### src/rtl/mem_port_arbiter.sv
// mem_port_arbiter: shares the single-port unified memory between fetch (IF) and load/store (LS).
// LS wins ties until STARVE_MAX consecutive LS grants have gone by with IF waiting; then IF wins.
// One access at a time, request held until ack; per-requester valid/stall for the hazard logic.
// Optional feature macro: ARB_TIMEOUT_EN (abort a BUSY access after TIMEOUT cycles, sticky bus_err).
// DPW matches the data/address width of rv32i_pkg.
module mem_port_arbiter #(
  parameter int unsigned DPW        = 32,
  parameter int unsigned STARVE_MAX = 4,
  parameter int unsigned TIMEOUT    = 64
) (
  input  logic           clk,
  input  logic           rst,
  input  logic           if_req,
  input  logic [DPW-1:0] if_addr,
  output logic [DPW-1:0] if_rdata,
  output logic           if_valid,
  input  logic           ls_req,
  input  logic           ls_we,
  input  logic [DPW-1:0] ls_addr,
  input  logic [DPW-1:0] ls_wdata,
  input  logic [3:0]     ls_be,
  output logic [DPW-1:0] ls_rdata,
  output logic           ls_valid,
  output logic           if_stall,
  output logic           ls_stall,
  output logic           mem_req,
  output logic           mem_we,
  output logic [DPW-1:0] mem_addr,
  output logic [DPW-1:0] mem_wdata,
  output logic [3:0]     mem_be,
  input  logic           mem_ack,
  input  logic [DPW-1:0] mem_rdata,
  output logic           bus_err
);

  typedef enum logic [1:0] {StIdle, StBusyIf, StBusyLs} state_e;

  localparam logic [3:0] StarveMax = 4'(STARVE_MAX);

  state_e         state_q, state_d;
  logic [3:0]     streak_q, streak_d;
  logic [DPW-1:0] addr_q, addr_d;
  logic [DPW-1:0] wdata_q, wdata_d;
  logic           we_q, we_d;
  logic [3:0]     be_q, be_d;
  logic           abort;

`ifdef ARB_TIMEOUT_EN
  localparam logic [7:0] TimeoutLast = 8'(TIMEOUT - 1);

  logic [7:0] wait_q, wait_d;
  logic       bus_err_q, bus_err_d;

  // Wait counter restarts in IDLE (i.e. at every grant); abort on the TIMEOUT-th silent BUSY cycle.
  always_comb begin
    wait_d    = (state_q == StIdle) ? 8'd0 : wait_q + 8'd1;
    abort     = (state_q != StIdle) && !mem_ack && (wait_q == TimeoutLast);
    bus_err_d = bus_err_q | abort;
  end

  // Timeout state registers.
  always_ff @(posedge clk) begin
    if (rst) begin
      wait_q    <= 8'd0;
      bus_err_q <= 1'b0;
    end else begin
      wait_q    <= wait_d;
      bus_err_q <= bus_err_d;
    end
  end

  assign bus_err = bus_err_q;
`else
  logic unused_timeout;
  assign unused_timeout = ^TIMEOUT;
  assign abort          = 1'b0;
  assign bus_err        = 1'b0;
`endif

  // Arbitration, grant capture and completion.
  always_comb begin
    state_d  = state_q;
    streak_d = streak_q;
    addr_d   = addr_q;
    wdata_d  = wdata_q;
    we_d     = we_q;
    be_d     = be_q;
    unique case (state_q)
      StIdle: begin
        if (!if_req) streak_d = 4'd0;
        if (ls_req && (!if_req || (streak_q < StarveMax))) begin
          state_d = StBusyLs;
          addr_d  = ls_addr;
          wdata_d = ls_wdata;
          we_d    = ls_we;
          be_d    = ls_be;
          if (if_req) streak_d = streak_q + 4'd1;
        end else if (if_req) begin
          state_d  = StBusyIf;
          addr_d   = if_addr;
          wdata_d  = '0;
          we_d     = 1'b0;
          be_d     = 4'hF;
          streak_d = 4'd0;
        end
      end
      StBusyIf, StBusyLs: begin
        if (mem_ack || abort) state_d = StIdle;
      end
      default: state_d = StIdle;
    endcase
  end

  // State and captured-request registers.
  always_ff @(posedge clk) begin
    if (rst) begin
      state_q  <= StIdle;
      streak_q <= 4'd0;
      addr_q   <= '0;
      wdata_q  <= '0;
      we_q     <= 1'b0;
      be_q     <= 4'h0;
    end else begin
      state_q  <= state_d;
      streak_q <= streak_d;
      addr_q   <= addr_d;
      wdata_q  <= wdata_d;
      we_q     <= we_d;
      be_q     <= be_d;
    end
  end

  // Outputs: bus strobes gated to zero when idle; read data zero unless a real ack completes.
  always_comb begin
    mem_req   = (state_q != StIdle);
    mem_we    = we_q & mem_req;
    mem_be    = mem_req ? be_q : 4'h0;
    mem_addr  = addr_q;
    mem_wdata = wdata_q;
    if_valid  = (state_q == StBusyIf) && (mem_ack || abort);
    ls_valid  = (state_q == StBusyLs) && (mem_ack || abort);
    if_rdata  = (if_valid && mem_ack) ? mem_rdata : '0;
    ls_rdata  = (ls_valid && mem_ack) ? mem_rdata : '0;
    if_stall  = if_req & ~if_valid;
    ls_stall  = ls_req & ~ls_valid;
  end

endmodule

### config.mk
export PLATFORM = asap7
export DESIGN_NAME = mem_port_arbiter
export DESIGN_NICKNAME = d
export VERILOG_FILES = /design/src/rtl/mem_port_arbiter.sv
export SDC_FILE = /design/constraint.sdc
export NUM_CORES = 1
export LEC_CHECK = 0
export BUFFER_PORTS_ARGS = -buffer_cell BUFx2_ASAP7_75t_R
export CORE_ASPECT_RATIO = 1.4
export CORE_MARGIN = 1
export CORE_UTILIZATION = 40
export CORNER = BC
export DETAILED_ROUTE_END_ITERATION = 12
export GPL_ROUTABILITY_DRIVEN = 0
export PLACE_DENSITY = 0.72
export SLEW_MARGIN = 25
export SYNTH_ARGS = -nofsm -noshare
export SYNTH_HDL_FRONTEND = slang
export SYNTH_SLANG_ARGS = --single-unit
### constraint.sdc
# times in ps, capacitances in fF
create_clock -name clk -period 260 [get_ports clk]
set_clock_uncertainty 15 [all_clocks]
set_input_delay 13 -clock clk [delete_from_list [all_inputs] [get_ports clk]]
set_output_delay 13 -clock clk [all_outputs]
set_load 0.5 [all_outputs]
After elaboration in Yosys (flattened, before gate mapping)
Cells that the tools add are included.
{ "classes": {"n_addsub": 1, "muxes": 17, "eq_ne": 4, "n_bitwise": 5, "n_lt_le_gt_ge": 1, "reduce_logical": 13} }
{ "op_table": {"columns": ["op", "n"], "rows": [
  ["$mux W32", 6],
  ["$mux W4", 5],
  ["$mux W2", 3],
  ["$logic_and A1 B1 Y1", 5],
  ["$add A4 B1 Y4 const B", 1],
  ["$lt A4 B3 Y1 const B", 1],
  ["$pmux W2 S2", 1],
  ["$reduce_and A2 Y1", 2],
  ["$reduce_bool A2 Y1", 2],
  ["$and A1 B1 Y1", 3],
  ["$ne A3 B3 Y1 const B", 1],
  ["$eq A2 B1 Y1 const B", 1],
  ["$eq A2 B2 Y1 const B", 1],
  ["$logic_not A2 Y1", 1],
  ["$mux W1", 2],
  ["$ne A2 B2 Y1 const B", 1],
  ["$not A1 Y1", 2],
  ["$reduce_or A2 Y1", 1],
  ["$logic_not A1 Y1", 1],
  ["$logic_or A1 B1 Y1", 1]
]} }
{ "totals": {"word_cells": 47, "reg_bits": 75, "inputBits": 138} }

Longest topological paths before layout
{ "logic_depth": {"ltp_word": 5, "mapped_depth": 6, "ltp_nobuf": 4} }

Worst setup path before layout
OpenSTA, ideal clock, no wires.
{ "synth_timing": {"path_kind": "register to register", "from": "register state_q[1]", "to": "register addr_q[14] (netlist: mem_addr[14])", "stages_incl_launch_ff": 6, "t_arrival_ps": 149.3, "synth_period_minus_slack_ps": 179.5, "n_path_buf": 2, "slack_ps": 80.5, "required_time_ps": 229.9, "cell_sequence": "DFFHQNx1 AND3x1 BUFx3 BUFx2 OA211x2 OA31x2"} }
{ "synth_between": {"elab_chain_cells": 2} }
{ "synth_lines": {"columns": ["element", "line_no", "text"], "rows": [
  ["from (decl)", "40", "state_e state_q, state_d;"],
  ["from (signal assigned)", "117", "state_q <= StIdle;"],
  ["from (signal assigned)", "124", "state_q <= state_d;"],
  ["$logic_not A2 Y1", "88", "unique case (state_q)"],
  ["$reduce_and A2 Y1 (no line)", null, null],
  ["to (signal assigned)", "126", "addr_q <= addr_d;"],
  ["to (decl)", "42", "logic [DPW-1:0] addr_q, addr_d;"]
]} }
Every way passes these cells.
A chain may end at the register's enable or synchronous reset.

Final worst setup path
{ "layout_timing": {"from": "register state_q[0]", "to": "output if_rdata[21]"} }
{ "layout_between": {"elab_chain_cells": 4} }
{ "layout_lines": {"columns": ["element", "line_no", "text"], "rows": [
  ["$eq A2 B1 Y1", "140", "if_valid = (state_q == StBusyIf) && (mem_ack || abort);"],
  ["$logic_and A1 B1 Y1", "140", null],
  ["$logic_and A1 B1 Y1", "142", "if_rdata = (if_valid && mem_ack) ? mem_rdata : '0;"],
  ["$mux W32", "142", null],
  ["to (decl)", "15", "output logic [DPW-1:0] if_rdata,"]
]} }
Every way passes these cells.

==> out/metrics.sh <==
CTS_TREE='built'
FINAL.MIN_CLOCK_PERIOD_PS=238.6
CP.BUFFERS_INVERTERS=3
SYN_WARNINGS=1
SLEW_HEADROOM_PCT=63.81
NUM_ANTENNA_CELLS=0
AREA_OF_THE_DIE_UM2=220.4
RESULT_OF_THE_RUN='finished clean'
HOLD_DEPTH=4
ROUTE.M4.WL_UM=243
GRT_PASS1_WL_MM=3.341
WORST_EP_ARRIVAL_TIME_PS=211
DIEHEIGHT_UM=17.17
CP_SLOWEST_CELL='DFFHQNx1_ASAP7_75t_R'
DETAILEDROUTE.FIRSTITERATIONVIOLATIONS=95
YOSYSSEQAREASHARE_PCT=32.81
NUMBER_OF_DRC_VIOLATIONS_AFTER_DETAILED_ROUTING=0
CTS-ROOT-BUF='BUFx4_ASAP7_75t_R'
AREA_OF_THE_MAPPED_NETLIST_UM2=65.77
CORE.ROWCOUNT=55
IO_BUFFER_COUNT=275
FINAL_ANTENNA_NET_COUNT=0
CP-START-KIND='register'
WORST_HOLD_STARTPOINT='ls_addr[30]'
DIE-WIDTH_UM=12.84
DRT-WIRELENGTH-PER-CELL_UM=1.943
NUMCTSBUFFERS=9
CTS.HTREE.LEVELS=3
SYN-MEAN-INSTANCE-AREA_UM2=0.1239
DRIVE_GT1_SHARE_PCT=73.62
NUM_VIAS=7212
ROUTED_WL_MM=2.225
GROUTE.USAGE.OVERALL_PCT=11.59
WL_M3_MM=1.072
SYNTH.LIB_CELLS_USED.DISTINCT=22
LAYOUT_WORST_PATH_CYCLE_SHARE_PCT=91.77
NETLIST_INSTANCES=531
MAX_CAP_VIOLATIONS=0
SYNTH-SEQ-CELLS=74
WORST_PATH_LARGEST_CELL_DELAY_PS=52
FIN_NETS=1168
STARTPOINT_OF_THE_WORST_REGISTER_TO_REGISTER_PATH='state_q[0]'
HOLD_PATH_CLASS='primary input to register'
FINAL_MAX_SLEW_VIOL_COUNT=0
TIMING.REG2REG.SETUP_SLACK_PS=32
YOSYS.AREA.TOP_TYPE='DFFHQNx1_ASAP7_75t_R'
SYN_TO_FINAL_GROWTH_PCT=62.74
RR_WORST_DEPTH=6
CLOCK.FMAX_MHz=4191
CP_MAX_FO=20
CRITICAL_PATH.ENDPOINT_TYPE='output port'
NETLIST.AREA_LEADER.SHARE_PCT=32.81
SETUP-TNS-FINAL_PS=0
WORST_PIN_SLEW_PS=115.8
FINAL_CORE_UTILIZATION_PCT=66.74
CLOCK_NET_SINK_COUNT=74
CLKSLEWWORSTSETUPHOLDPATHS_PS=19
FLOORPLAN.INITIALDENSITY_PCT=41.01
CORE_AREA_UM2=160.4
VIA_PER_INST=6.299
IR_DROP_V=0.01030
GRT_PASS1_VIAS=6894
WORST_EP_REQUIRED_PS=232
FINALSETUPVIOLATIONS=0
P_LEAK_nW=65.79
WORST_HOLD_PATH.ENDPOINT='mem_addr[30]'
M2WIRELENGTH_UM=734
CTSLONGESTPATHBUFFERS=2
DETAIL_ROUTE.FIRST_PASS.ITERATIONS=4
GRT_START_MAX_NET_PINS=69
WORST_R2R_ENDPOINT='mem_addr[6]'
CRITPATHTOPFAMILY='simple AND/OR/NAND/NOR gates'
IOPINCOUNT=277
DP.FINAL_HPWL_MM=1.524
CRIT_TYPE='register to output port'
PATH_CELLS='INVx1, AND3x2, BUFx6f, AND2x2, BUFx2'
SYNTH_NETS=669
SYNTHTOPCELLSBYAREA='DFFHQNx1_ASAP7_75t_R 33%, OA211x2_ASAP7_75t_R 12%, OA31x2_ASAP7_75t_R 11%, NOR2x1_ASAP7_75t_R 9.6%, AND2x2_ASAP7_75t_R 8.8%'
WORST_SKEW_PAIR_LATER_PIN_LATENCY_PS=47
FINALHOLDVIOLCOUNT=0
GRT_REMAINING_OVERFLOW=0
RSZ0062_AT_GRT='no'
POWER.DENSITY_nW_PER_UM2=12060
POWER.TOTAL_mW=1.291
## layer usage
layer / GRT usage [%] / part of all wire [%] / vias to the layer above
M6: 0 / 0 / 0
M3: 22.86 / 48 / 572
M1: - / - / 2790
M5: 6.267 / 7.9 / 0
M4: 3.930 / 11 / 210
M7: 0 / 0 / -
M2: 23.69 / 33 / 3640
## timing repair
item                                    4_1_cts  5_1_grt
hold endpoints to repair                     74       51
hold buffers                                181       70
resized for setup                             0        1
endpoints found under the setup margin        0       13
setup buffers                                 0        0
## cell families after synthesis
kind of cell	count (synthesis)	share of synthesized area, %
AOI/OAI and AO/OA	144	30.13
buffers and inverters	131	12.17
DFF	74	32.81
other	1	0.06650
and+or+nand+nor	181	24.83
## worst max-delay path by stage
| stage | start | depth (start not counted) | endpoint | slack (ps) |
|---|---|---|---|---|
| after floorplan | state_q[1] | 5 | mem_addr[14] | 81 |
| after global placement | state_q[0] | 4 | mem_wdata[17] | 57 |
| after detailed placement | state_q[0] | 4 | mem_wdata[14] | 53 |
| after CTS | state_q[0] | 5 | if_rdata[14] | 7 |
| after global routing | state_q[1] | 5 | ls_rdata[4] | 13 |
| final | state_q[0] | 5 | if_rdata[21] | 21 |
## through the flow
stage	worst slack [ps]	cells	cell area, um2	hold WS, ps
after floorplan	80.52	531	65.77	4.343
after global placement	57.31	878	86.27	11.91
after detailed placement	53.11	878	86.27	12.96
after CTS	6.765	1075	101.9	-13.29
after global routing	12.75	1145	107.0	0.5007
final	21.39	1145	107.0	1.567
## Yosys cell counts
master                instances
INVx1_ASAP7_75t_R            76
DFFHQNx1_ASAP7_75t_R         74
NOR2x1_ASAP7_75t_R           72
AND2x2_ASAP7_75t_R           66
OA211x2_ASAP7_75t_R          66
BUFx2_ASAP7_75t_R            45
OA21x2_ASAP7_75t_R           37
AND4x1_ASAP7_75t_R           32
OA31x2_ASAP7_75t_R           32
AND3x1_ASAP7_75t_R            9
AOI221x1_ASAP7_75t_R          4
AO21x1_ASAP7_75t_R            3
BUFx4f_ASAP7_75t_R            3
BUFx12f_ASAP7_75t_R           2
BUFx3_ASAP7_75t_R             2
BUFx6f_ASAP7_75t_R            2
AO33x2_ASAP7_75t_R            1
AOI21x1_ASAP7_75t_R           1
INVx2_ASAP7_75t_R             1
NAND2x1_ASAP7_75t_R           1
OR5x1_ASAP7_75t_R             1
TIELOx1_ASAP7_75t_R           1
## area by class of cell
type,instances,area (um2)
Clock inverter,4,0.4228
Tie cell,1,0.04374
Sequential cell,74,21.58
Inverter,77,3.383
Multi-Input combinational cell,325,36.16
Timing Repair Buffer,542,40.21
Fill cell,781,53.35
Clock buffer,12,2.027
Tap cell,110,3.208
## worst reg2reg max path, delay by kind of cell, from the launching register on
family | cells | stage delay [ps]
flops | 1 | 53
buf+inv | 3 | 56
simple gates | 2 | 79
compound gates | 1 | 18
## layout by cell type, fill, tap and decap left out, drive strengths merged
cell type,instances
AND2,66
AND3,9
AND4,32
AO21,3
AO33,1
AOI21,1
AOI221,4
BUF,554
DFFHQN,74
INV,81
NAND2,1
NOR2,72
OA21,37
OA211,66
OA31,32
OR5,1
TIELO,1
## report_power, final
part           total [mW]  internal (mW)  leakage [nW]  switching (mW)
clock network       0.401          0.223          2.17           0.178
registers           0.494          0.469          12.0          0.0255
logic               0.395          0.233          51.6           0.163
total                1.29          0.925          65.8           0.366
## flip-flops by register name (all words and copies together) (netlist names)
signal	flops
we_q	1
mem_addr	32
be_q	4
state_q	2
streak_q	3
mem_wdata	32
No activity file was read; power rests on OpenSTA's default activity.
